**src/rtl/imem_loader.sv**
```systemverilog
`timescale 1ns/1ps
// imem_loader: parses a 2-byte word-count header from a byte stream and writes little-endian
// 32-bit words to sequential instruction-memory addresses, holding the CPU until done.
module imem_loader #(
  parameter int ADDR_W = 10,
  parameter int DATA_W = 32
) (
  input  logic              clk,
  input  logic              reset,
  input  logic              start,
  input  logic [7:0]        byte_in,
  input  logic              byte_valid,
  output logic              byte_ready,
  output logic              wr_en,
  output logic [ADDR_W-1:0] wr_addr,
  output logic [DATA_W-1:0] wr_data,
  output logic              cpu_hold,
  output logic              done,
  output logic              err,
  output logic [ADDR_W:0]   words_written
);
  typedef enum logic [2:0] {IDLE, HDR0, HDR1, DATA, WRITE, DONE, ERR} state_t;
  state_t state_q, state_d;
  logic [15:0] n_q, n_d, n_new, words_inc;
  logic [1:0] idx_q, idx_d;
  logic [DATA_W-1:0] asm_q, asm_d, wr_data_q, wr_data_d;
  logic [ADDR_W-1:0] wr_addr_q, wr_addr_d;
  logic [ADDR_W:0] words_q, words_d;
  logic byte_ready_q, byte_ready_d, wr_en_q, wr_en_d, cpu_hold_q, cpu_hold_d;
  logic done_q, done_d, err_q, err_d, xfer;
  always_comb begin
    state_d = state_q;
    n_d = n_q;
    idx_d = idx_q;
    asm_d = asm_q;
    wr_addr_d = wr_addr_q;
    wr_data_d = wr_data_q;
    words_d = words_q;
    xfer = byte_valid && byte_ready_q;
    n_new = {byte_in, n_q[7:0]};
    words_inc = 16'(words_q) + 16'd1;
    case (state_q)
      IDLE, DONE, ERR: if (start) begin
        state_d = HDR0;
        wr_addr_d = '0;
        words_d = '0;
      end
      HDR0: if (xfer) begin
        n_d[7:0] = byte_in;
        state_d = HDR1;
      end
      HDR1: if (xfer) begin
        n_d = n_new;
        state_d = (n_new == 16'd0 || 32'(n_new) > (32'd1 << ADDR_W)) ? ERR : DATA;
      end
      DATA: if (xfer) begin
        asm_d[{idx_q, 3'b000} +: 8] = byte_in;
        idx_d = idx_q + 2'd1;
        if (idx_q == 2'd3) begin
          state_d = WRITE;
          wr_data_d = asm_d;
        end
      end
      WRITE: begin
        wr_addr_d = wr_addr_q + ADDR_W'(1);
        words_d = words_q + (ADDR_W+1)'(1);
        state_d = (words_inc == n_q) ? DONE : DATA;
      end
      default: state_d = IDLE;
    endcase
    // outputs are registered, so they follow the state being entered
    byte_ready_d = state_d inside {HDR0, HDR1, DATA};
    wr_en_d = state_d == WRITE;
    cpu_hold_d = state_d != DONE;
    done_d = state_d == DONE;
    err_d = state_d == ERR;
  end
  always_ff @(posedge clk or negedge reset) begin
    if (!reset) begin
      state_q <= IDLE;
      n_q <= '0;
      idx_q <= '0;
      asm_q <= '0;
      wr_addr_q <= '0;
      wr_data_q <= '0;
      words_q <= '0;
      byte_ready_q <= 1'b0;
      wr_en_q <= 1'b0;
      cpu_hold_q <= 1'b1;
      done_q <= 1'b0;
      err_q <= 1'b0;
    end else begin
      state_q <= state_d;
      n_q <= n_d;
      idx_q <= idx_d;
      asm_q <= asm_d;
      wr_addr_q <= wr_addr_d;
      wr_data_q <= wr_data_d;
      words_q <= words_d;
      byte_ready_q <= byte_ready_d;
      wr_en_q <= wr_en_d;
      cpu_hold_q <= cpu_hold_d;
      done_q <= done_d;
      err_q <= err_d;
    end
  end
  assign byte_ready = byte_ready_q;
  assign wr_en = wr_en_q;
  assign wr_addr = wr_addr_q;
  assign wr_data = wr_data_q;
  assign cpu_hold = cpu_hold_q;
  assign done = done_q;
  assign err = err_q;
  assign words_written = words_q;
endmodule

```
**config.mk**
```make
export PLATFORM = asap7
export DESIGN_NAME = imem_loader
export DESIGN_NICKNAME = d
export VERILOG_FILES = /design/src/rtl/imem_loader.sv
export SDC_FILE = /design/constraint.sdc
export NUM_CORES = 1
export LEC_CHECK = 0
export ABC_AREA = 1
export CAP_MARGIN = 20
export CORE_MARGIN = 1.2
export CORE_UTILIZATION = 45
export CORNER = TC
export DETAILED_ROUTE_END_ITERATION = 10
export DONT_BUFFER_PORTS = 1
export PLACE_DENSITY = 0.6
export SYNTH_ARGS = -nofsm -noshare
export SYNTH_HDL_FRONTEND = slang
export SYNTH_SLANG_ARGS = --single-unit
```
**constraint.sdc**
```tcl
# times in ps, capacitances in fF
create_clock -name clk -period 465 [get_ports clk]
set_input_delay 116.25 -clock clk [delete_from_list [all_inputs] [get_ports clk]]
set_output_delay 116.25 -clock clk [all_outputs]
set_load 5 [all_outputs]
```
==> results.json, run 1 <==
{
  "async_flop_share_pct": 100,
  "synth_most_common_cell": "DFFASRHQNx1",
  "power_frac_seq_pct": 39.7,
  "gp_congestion": 0.546,
  "startpoint_type": "flop",
  "clockBufferDepth": 2,
  "timing.slew.headroom_pct": 46.7,
  "yosys_warnings": 1,
  "ys_top_cells_by_area": "DFFASRHQNx1 48%, NOR2x1 8.2%, AO21x1 8.0%, INVx1 5.5%, AOI21x1 4.7%",
  "die-area_um2": 252,
  "setup_viol": 0,
  "drc": 0,
  "fin_worst_skew_ps": 4.83,
  "rsz0062_at_grt": "false",
  "fin_hold_ws_ps": 23.6,
  "critPathCaptureType": "flop",
  "cap_violations": 0,
  "syn_to_final_growth_pct": 9.47,
  "synth.largest_area_cell": "DFFASRHQNx1",
  "synthCells": 595,
  "crit_buf_inv": 0,
  "drt_iter0_drc": 135,
  "cts_root_buf": "BUFx4",
  "netlist_area_um2": 81.7,
  "worstSetupPathType": "reg2reg",
  "start_util_pct": 46.1,
  "tritoncts": "built",
  "place_ws_ps": 70.6,
  "die_h_um": 15.9,
  "utilization_pct": 50.5,
  "path_max_fanout": 7,
  "crit_required_ps": 511,
  "clock_power_share_pct": 13.4,
  "die_w_um": 15.9,
  "h-tree-depth": 3,
  "cts_made_buffers": 9,
  "io_pins": 70,
  "cts_setup_buffers": 0,
  "wl_m3_um": 765,
  "wl_per_cell_um": 1.94,
  "antenna_left": 0,
  "detail_route.first_pass.iterations": 3,
  "placementRows": 49,
  "clk_pin_slew_ps": 27,
  "crit_chain": "NOR2x2 -> NAND2x2 -> NOR2x2 -> NAND2x1 -> NAND2x1 -> XOR2x2 -> NOR2x1 -> NAND3x1 -> OAI21x1 -> AOI21x1",
  "max-vdd-ir-drop_mv": 2.98,
  "cpMaxStageDelayCell": "DFFASRHQNx1",
  "post_cts_resized": 0,
  "seq_area_frac_synth_pct": 47.8,
  "diodes": 0,
  "slew_viol_final": 0,
  "first_global_vias": 4857,
  "p_leak_nw": 56.2,
  "drt-total-wl_um": 1530,
  "hold_class": "in2async",
  "grt_pass1_wl_um": 2470,
  "yosys-top-cells-count": "103 x DFFASRHQNx1, 102 x INVx1, 77 x NOR2x1",
  "placed_cells": 775,
  "p_sw_share_pct": 42.9,
  "fin_setup_tns_ps": 0,
  "p_int_mw": 0.642,
  "fin_crit_sh_pct": 84.8,
  "nets": 700,
  "post-synth-top-area-fraction_pct": 47.8,
  "timing.fmax_ghz": 2.54,
  "fillers": 928,
  "layout-drive-gt1-share_pct": 12.8,
  "comb_power_share_pct": 46.9,
  "dp_hpwl_um": 1080,
  "vias": 5223,
  "synth_cell_type_count": 28,
  "fin_area_um2": 89.5,
  "worst-slew-pin-transition_ps": 170,
  "crit_family": "simple AND/OR/NAND/NOR gates",
  "period_minus_slack_ps": 394,
  "viasPerCell": 6.60,
  "grt_max_degree": 104,
  "power_density_nw_per_um2": 12600,
  "setup_ws_ps": 70.6,
  "synth_ff_type": "DFFASRHQNx1",
  "hold_viol": 0,
  "grtUsageTotal_pct": 7.62,
  "switching_power_mw": 0.483,
  "cts_sinks": 103,
  "dr_wl_m4_um": 139,
  "power.total_mw": 1.12,
  "synth_seq_cells": 103,
  "placed_area_um2": 87.6,
  "port_buffers": 0,
  "cp_data_arrival_time_ps": 441,
  "synth_area_per_cell_um2": 0.137,
  "grt_overflow": 0,
  "crit_path_max_incr_delay_ps": 94,
  "clock_latency_ps": 66,
  "wl_m2_um": 580,
  "final_cells": 791,
  "outcome": "complete, no violations",
  "core_region_area_um2": 177,
  "ctsHoldBuffers": 0
}
[placed cells by master (no fill, tap or decap), types with 2 or more instances in the layout]
cell type / n
AO32x1: 14
NAND3x1: 9
NOR3x1: 6
AO22x1: 3
NAND2x1: 37
AND3x1: 17
OA21x2: 11
OR3x1: 6
NOR2x1: 77
XOR2x2: 10
AND2x2: 35
BUFx4: 9
BUFx10: 3
OAI21x1: 17
BUFx2: 3
XNOR2x2: 2
NOR2x2: 3
INVx2: 4
AO21x1: 75
TIEHIx1: 103
DFFASRHQNx1: 103
AOI21x1: 33
INVx1: 101
BUFx3: 4
[layer usage]
metal	vias to the layer above	part of all wire (%)	GRT usage (%)
M1	1968	-	-
M2	2944	38	17.3
M3	255	50	15.6
M4	56	9.1	2.65
M5	0	2.9	1.71
M6	0	0	0
M7	-	0	0
[final timing paths]
| kind | cells past startpoint | to | startpoint | slack [ps] |
|---|---|---|---|---|
| setup / recovery | 10 | byte_ready | words_written[0] | 71 |
| hold / removal | 0 | wr_addr[5] | reset | 24 |
| setup reg to reg | 10 | byte_ready | words_written[0] | 71 |
| hold reg to reg | 2 | asm_q[22] | asm_q[22] | 69 |
| max in group asynchronous | 0 | cpu_hold | reset | 389 |
| min in group clk | 1 | n_q[11] | byte_in[3] | 51 |
[power groups by stage]
stage | clock network (mW) | registers (mW) | logic, mW
floorplan | 0 | 0.435 | 0.508
global placement | 0 | 0.453 | 0.524
detailed placement | 0 | 0.454 | 0.528
CTS | 0.155 | 0.446 | 0.531
global route | 0.163 | 0.452 | 0.555
finish | 0.151 | 0.446 | 0.528
[logic make-up (layout without fill, tap and decap cells)]
group / Yosys count / after routing / share of synthesized area [%]
and+or+nand+nor: 194 / 194 / 22.4
AOI/OAI and AO/OA: 154 / 154 / 19.2
buffers and inverters: 131 / 127 / 8.17
DFF: 103 / 103 / 47.8
xor gates and xnor gates: 12 / 12 / 2.36
other: 1 / 103 / 0.0535
[layout make-up]
type,instances,area (µm²),area share [%]
clock inverters,1,0.102,0.114
repair buffers,5,0.554,0.619
tie cells,103,4.51,5.04
inverters,106,4.72,5.28
well taps,98,2.86,3.19
multi-input cells,360,36.0,40.2
clock buffers,15,1.72,1.92
flip-flops and latches,103,39.0,43.6
[state kept, by name (all words and copies together), names as in the netlist]
signal,flops
err,1
idx_q,2
cpu_hold,1
byte_ready,1
wr_en,1
state_q,3
wr_data,32
wr_addr,10
words_written,11
done,1
n_q,16
asm_q,24
Power figures use the tool's default switching activity.
==> run 2: changes to the inputs <==
==> constraint.sdc (replaced) <==
# times in ps, capacitances in fF
create_clock -name clk -period 370 [get_ports clk]
set_input_delay 92.5 -clock clk [delete_from_list [all_inputs] [get_ports clk]]
set_output_delay 92.5 -clock clk [all_outputs]
set_load 5 [all_outputs]
==> run 2 against run 1 <==
Net effect:
- setup slack lost 54 ps
- clock skew fell by 0.70 ps
- register-to-register slack got worse by 54 ps
- worst hold slack lost 17 ps
- sequential share of layout area is 0.53 points lower
- count of clock-buffer cells in the layout down 3
- sequential power rose by 24%
- highest routed layer unchanged
==> results.json, run 2 (same netlist as run 1, synthesis figures left out) <==
{
  "fin_worst_skew_ps": 4.13,
  "dp_hpwl_um": 1090,
  "viasPerCell": 6.60,
  "diodes": 0,
  "cts_root_buf": "BUFx4",
  "syn_to_final_growth_pct": 10.8,
  "slew_viol_final": 0,
  "drc": 0,
  "timing.fmax_ghz": 2.83,
  "grt_pass1_wl_um": 2490,
  "crit_required_ps": 422,
  "die_h_um": 15.9,
  "drt_iter0_drc": 125,
  "power_density_nw_per_um2": 15600,
  "start_util_pct": 46.1,
  "drt-total-wl_um": 1560,
  "h-tree-depth": 3,
  "placementRows": 49,
  "crit_chain": "NOR2x2 -> NAND2x2 -> NOR2x2 -> AOI21x1 -> INVx2 -> AOI21x1 -> NOR2x1 -> NOR2x1 -> NAND3x1 -> OAI21x1 -> INVx3 -> NOR2x1",
  "use_m3_pct": 15.8,
  "io_pins": 70,
  "port_buffers": 0,
  "use_m4_pct": 2.16,
  "grtUsageTotal_pct": 7.72,
  "fin_area_um2": 90.6,
  "rsz0062_at_grt": "false",
  "post_cts_resized": 0,
  "largest_reg_flops": 32,
  "critPathCaptureType": "flop",
  "antenna_left": 0,
  "r2r_start": "words_written[1]",
  "die-area_um2": 252,
  "reg2regPathDepth": 12,
  "final_cell_mix": "103 x DFFASRHQNx1, 103 x TIEHIx1, 101 x INVx1, 77 x NOR2x1, 75 x AO21x1",
  "nets": 716,
  "vias": 5312,
  "fin_crit_sh_pct": 95.4,
  "tritoncts": "built",
  "cts_sinks": 103,
  "grt_use_m2_pct": 17.2,
  "clk_pin_slew_ps": 28,
  "max-vdd-ir-drop_mv": 3.59,
  "startpoint_type": "flop",
  "crit_family": "simple AND/OR/NAND/NOR gates",
  "path_max_fanout": 7,
  "hold_class": "in2async",
  "gp_congestion": 0.533,
  "worstSetupPathType": "reg2reg",
  "setup_viol": 0,
  "wl_per_cell_um": 1.94,
  "hold_viol": 0,
  "crit_buf_inv": 2,
  "timing.rr.end": "err",
  "busiest_layer": "M2",
  "die_w_um": 15.9,
  "p_leak_nw": 58.4,
  "layout-drive-gt1-share_pct": 14.6,
  "outcome": "complete, no violations",
  "grt_overflow": 0,
  "cts_made_buffers": 9,
  "grt_max_degree": 64,
  "fin_setup_tns_ps": 0,
  "timing.slew.headroom_pct": 47.6,
  "period_minus_slack_ps": 353,
  "first_global_vias": 4890,
  "core_region_area_um2": 177,
  "worst-slew-pin-transition_ps": 168,
  "cap_violations": 0,
  "path_common_cell": "NOR2x1",
  "crit_path_max_incr_delay_ps": 72,
  "clockBufferDepth": 2,
  "cpMaxStageDelayCell": "DFFASRHQNx1",
  "detail_route.first_pass.iterations": 4,
  "cp_data_arrival_time_ps": 405,
  "cts_setup_buffers": 0,
  "placed_area_um2": 88.6,
  "clock_latency_ps": 66,
  "reg2reg_slack_ps": 17
}
## run 2: stage by stage
stage / worst slack [ps] / total power [mW] / std cells / utilization [%] / hold slack [ps]
after floorplan: 10.9 / 1.18 / 697 / - / 65.8
after global placement: 18.9 / 1.23 / 787 / 50.0 / 70.3
after detailed placement: 12.5 / 1.24 / 787 / 50.0 / 71.2
after CTS: 15.1 / 1.42 / 803 / 51.0 / 0.763
after global routing: 0.540 / 1.47 / 805 / 51.1 / 0.709
final: 17.0 / 1.41 / 805 / 51.1 / 6.78
## run 2: area by class of cell
| class | count | area, µm² |
|---|---|---|
| Sequential cell | 103 | 39.0 |
| Multi-Input combinational cell | 360 | 36.0 |
| Fill cell | 956 | 86.6 |
| Tie cell | 103 | 4.51 |
| Tap cell | 98 | 2.86 |
| Timing Repair Buffer | 21 | 1.84 |
| Clock inverter | 2 | 0.175 |
| Inverter | 106 | 4.72 |
| Clock buffer | 12 | 1.47 |
## run 2: worst max path at each step
stage | endpoint | startpoint | depth (start not counted)
floorplan | wr_data[15] | byte_valid | 9
global placement | byte_ready | words_written[0] | 10
detailed placement | byte_ready | words_written[1] | 10
CTS | err | words_written[1] | 12
global route | err | words_written[1] | 12
finish | err | words_written[1] | 12
## run 2: where the power goes
group / switching, mW / internal [mW]
clock network: 0.105 / 0.0763
registers: 0.0816 / 0.470
logic: 0.421 / 0.257
total: 0.607 / 0.803
## run 2: what timing repair did
action / CTS / global route
endpoints found under the hold margin: 31 / 15
hold buffers: 2 / 2
setup endpoints to repair: 0 / 2
## run 2: metal layers
| layer | share of wire [%] | wire length (µm) |
|---|---|---|
| M7 | 0 | 0 |
| M6 | 0 | 0 |
| M5 | 3.8 | 59 |
| M4 | 8.7 | 136 |
| M3 | 50 | 772 |
| M2 | 38 | 590 |
## run 2: worst reg2reg max path: cells and delay by family (launching register included)
family	cells	stage delay [ps]
AO/OA/AOI/OAI	3	78
buffers and inverters	2	27
flip-flops	1	72
AND/OR/NAND/NOR	7	163
==> run 3: changes to the inputs <==
--- a/config.mk
+++ b/config.mk
@@ -7,7 +7,7 @@
 export LEC_CHECK = 0
 export ABC_AREA = 1
 export CAP_MARGIN = 20
-export CORE_MARGIN = 1.2
+export CORE_MARGIN = 2.5
 export CORE_UTILIZATION = 45
 export CORNER = TC
 export DETAILED_ROUTE_END_ITERATION = 10
==> run 3 against run 2 <==
Net effect:
- utilization is 0.37 points higher
- worst hold slack better by 1.2 ps
- final cell count is 0.87% higher
- clock power is 4% higher
- power is 1.1% higher
- largest cell class unchanged
- global-route usage is 1.9 points lower
- setup slack better by 6.0 ps
- critical path type unchanged
- via count is 0.23% higher
- design area is 0.72% higher
==> results.json, run 3 (same netlist as run 1, synthesis figures left out) <==
{
  "start_util_pct": 46.1,
  "worst-slew-pin-transition_ps": 173,
  "clk_pin_slew_ps": 31,
  "critPathCapture": "done",
  "die_w_um": 18.5,
  "reg2reg_slack_ps": 23,
  "hold_class": "in2async",
  "grt_pass1_wl_um": 2570,
  "power_density_nw_per_um2": 15600,
  "worstSetupPathType": "reg2reg",
  "crit_required_ps": 420,
  "diodes": 0,
  "drt-total-wl_um": 1650,
  "cp_data_arrival_time_ps": 397,
  "fin_setup_tns_ps": 0,
  "first_global_vias": 4798,
  "cts_sinks": 103,
  "io_pins": 70,
  "cts_root_buf": "BUFx4",
  "cap_violations": 0,
  "max-vdd-ir-drop_mv": 4.25,
  "hold_viol": 0,
  "fin_worst_skew_ps": 5.87,
  "die_h_um": 18.5,
  "grt_overflow": 0,
  "r2r_start": "words_written[5]",
  "utilization_pct": 51.5,
  "detail_route.first_pass.iterations": 4,
  "grtUsageTotal_pct": 5.85,
  "period_minus_slack_ps": 347,
  "die-area_um2": 341,
  "clockBufferDepth": 2,
  "port_buffers": 0,
  "fin_crit_sh_pct": 93.8,
  "core_region_area_um2": 177,
  "timing.fmax_ghz": 2.88,
  "setup_viol": 0,
  "critPathLaunch": "words_written[5]",
  "outcome": "complete, no violations",
  "clock_latency_ps": 68,
  "reg2regPathDepth": 12,
  "nets": 721,
  "viasPerCell": 6.56,
  "drt_iter0_drc": 93,
  "vias": 5324,
  "startpoint_type": "flop",
  "syn_to_final_growth_pct": 11.6,
  "rsz0062_at_grt": "false",
  "drc": 0,
  "critPathCaptureType": "flop",
  "placementRows": 49,
  "timing.slew.headroom_pct": 46.0,
  "antenna_left": 0,
  "path_max_fanout": 5,
  "cts_made_buffers": 9,
  "fillers": 936,
  "place_ws_ps": 12.3,
  "wl_per_cell_um": 2.03,
  "grt_max_degree": 69,
  "p_leak_nw": 59.9,
  "layout-drive-gt1-share_pct": 15.4,
  "final_cell_mix": "103 x DFFASRHQNx1, 103 x TIEHIx1, 101 x INVx1, 77 x NOR2x1, 75 x AO21x1",
  "largest_reg_flops": 32,
  "gp_congestion": 0.539,
  "slew_viol_final": 0,
  "tritoncts": "built",
  "timing.rr.end": "done",
  "h-tree-depth": 3,
  "setup_ws_ps": 22.9,
  "dp_hpwl_um": 1180
}
[run 3: changes by cell type in the layout (fill, tap and decap cells not counted)]
cell    change
BUFx2       -2
INVx4       +1
BUFx6f      +1
INVx6       +1
BUFx3       +6
BUFx8       -1
INVx5       +1
[run 3: what timing repair did]
action / in CTS / in global routing
setup buffers: 0 / 3
resized for setup: 0 / 0
endpoints found under the hold margin: 20 / 0
hold buffers: 2 / 0
setup endpoints to repair: 0 / 2
[run 3: final cells by class]
type	count	area, µm²	area share [%]
repair buffers	26	2.36	2.59
clock buffers	11	1.30	1.42
multi-input cells	360	36.0	39.4
tie cells	103	4.51	4.94
inverters	106	4.72	5.18
clock inverters	5	0.481	0.527
well taps	98	2.86	3.13
flip-flops and latches	103	39.0	42.8
[run 3: how the worst min path moves through the flow]
stage	start	endpoint	depth (start not counted)
6_report	reset	n_q[1]	0
4_1_cts	reset	n_q[1]	0
3_3_place_gp	asm_q[16]	asm_q[16]	2
5_1_grt	reset	n_q[1]	0
2_1_floorplan	reset	cpu_hold	0
3_5_place_dp	asm_q[6]	asm_q[6]	2
[run 3: per-stage QoR]
step	area, µm²	hold WS [ps]	total power [mW]	std cells
after floorplan	86.2	65.8	1.18	697
after global placement	89.0	70.2	1.24	791
after detailed placement	89.0	70.5	1.25	791
after CTS	90.9	1.29	1.44	809
after global routing	91.2	4.08	1.49	812
final	91.2	7.95	1.43	812
[run 3: where the power goes]
part | leakage [nW] | total [mW] | internal [mW] | switching, mW
combinational | 40.2 | 0.686 | 0.260 | 0.425
clock | 2.21 | 0.189 | 0.0724 | 0.117
sequential | 17.5 | 0.551 | 0.469 | 0.0814
[run 3: worst max-delay path, stage by stage (launching register included)]
cell and delay [ps]:
DFFASRHQNx1 74, NOR2x1 22, NAND2x1 31, NOR2x2 31, AOI21x1 26, INVx2 13, AOI21x1 18, NOR2x1 15
NOR2x1 19, NAND3x1 19, OAI21x1 34, INVx3 14, NOR2x1 13
[run 3: routing by layer]
metal	GRT usage (%)	wire length (µm)	vias up	share of wire, %
M1	-	-	2010	-
M2	12.5	607	3012	37
M3	11.6	814	244	49
M4	2.48	160	58	9.7
M5	1.94	67	0	4.1
M6	0	0	0	0
M7	0	0	-	0
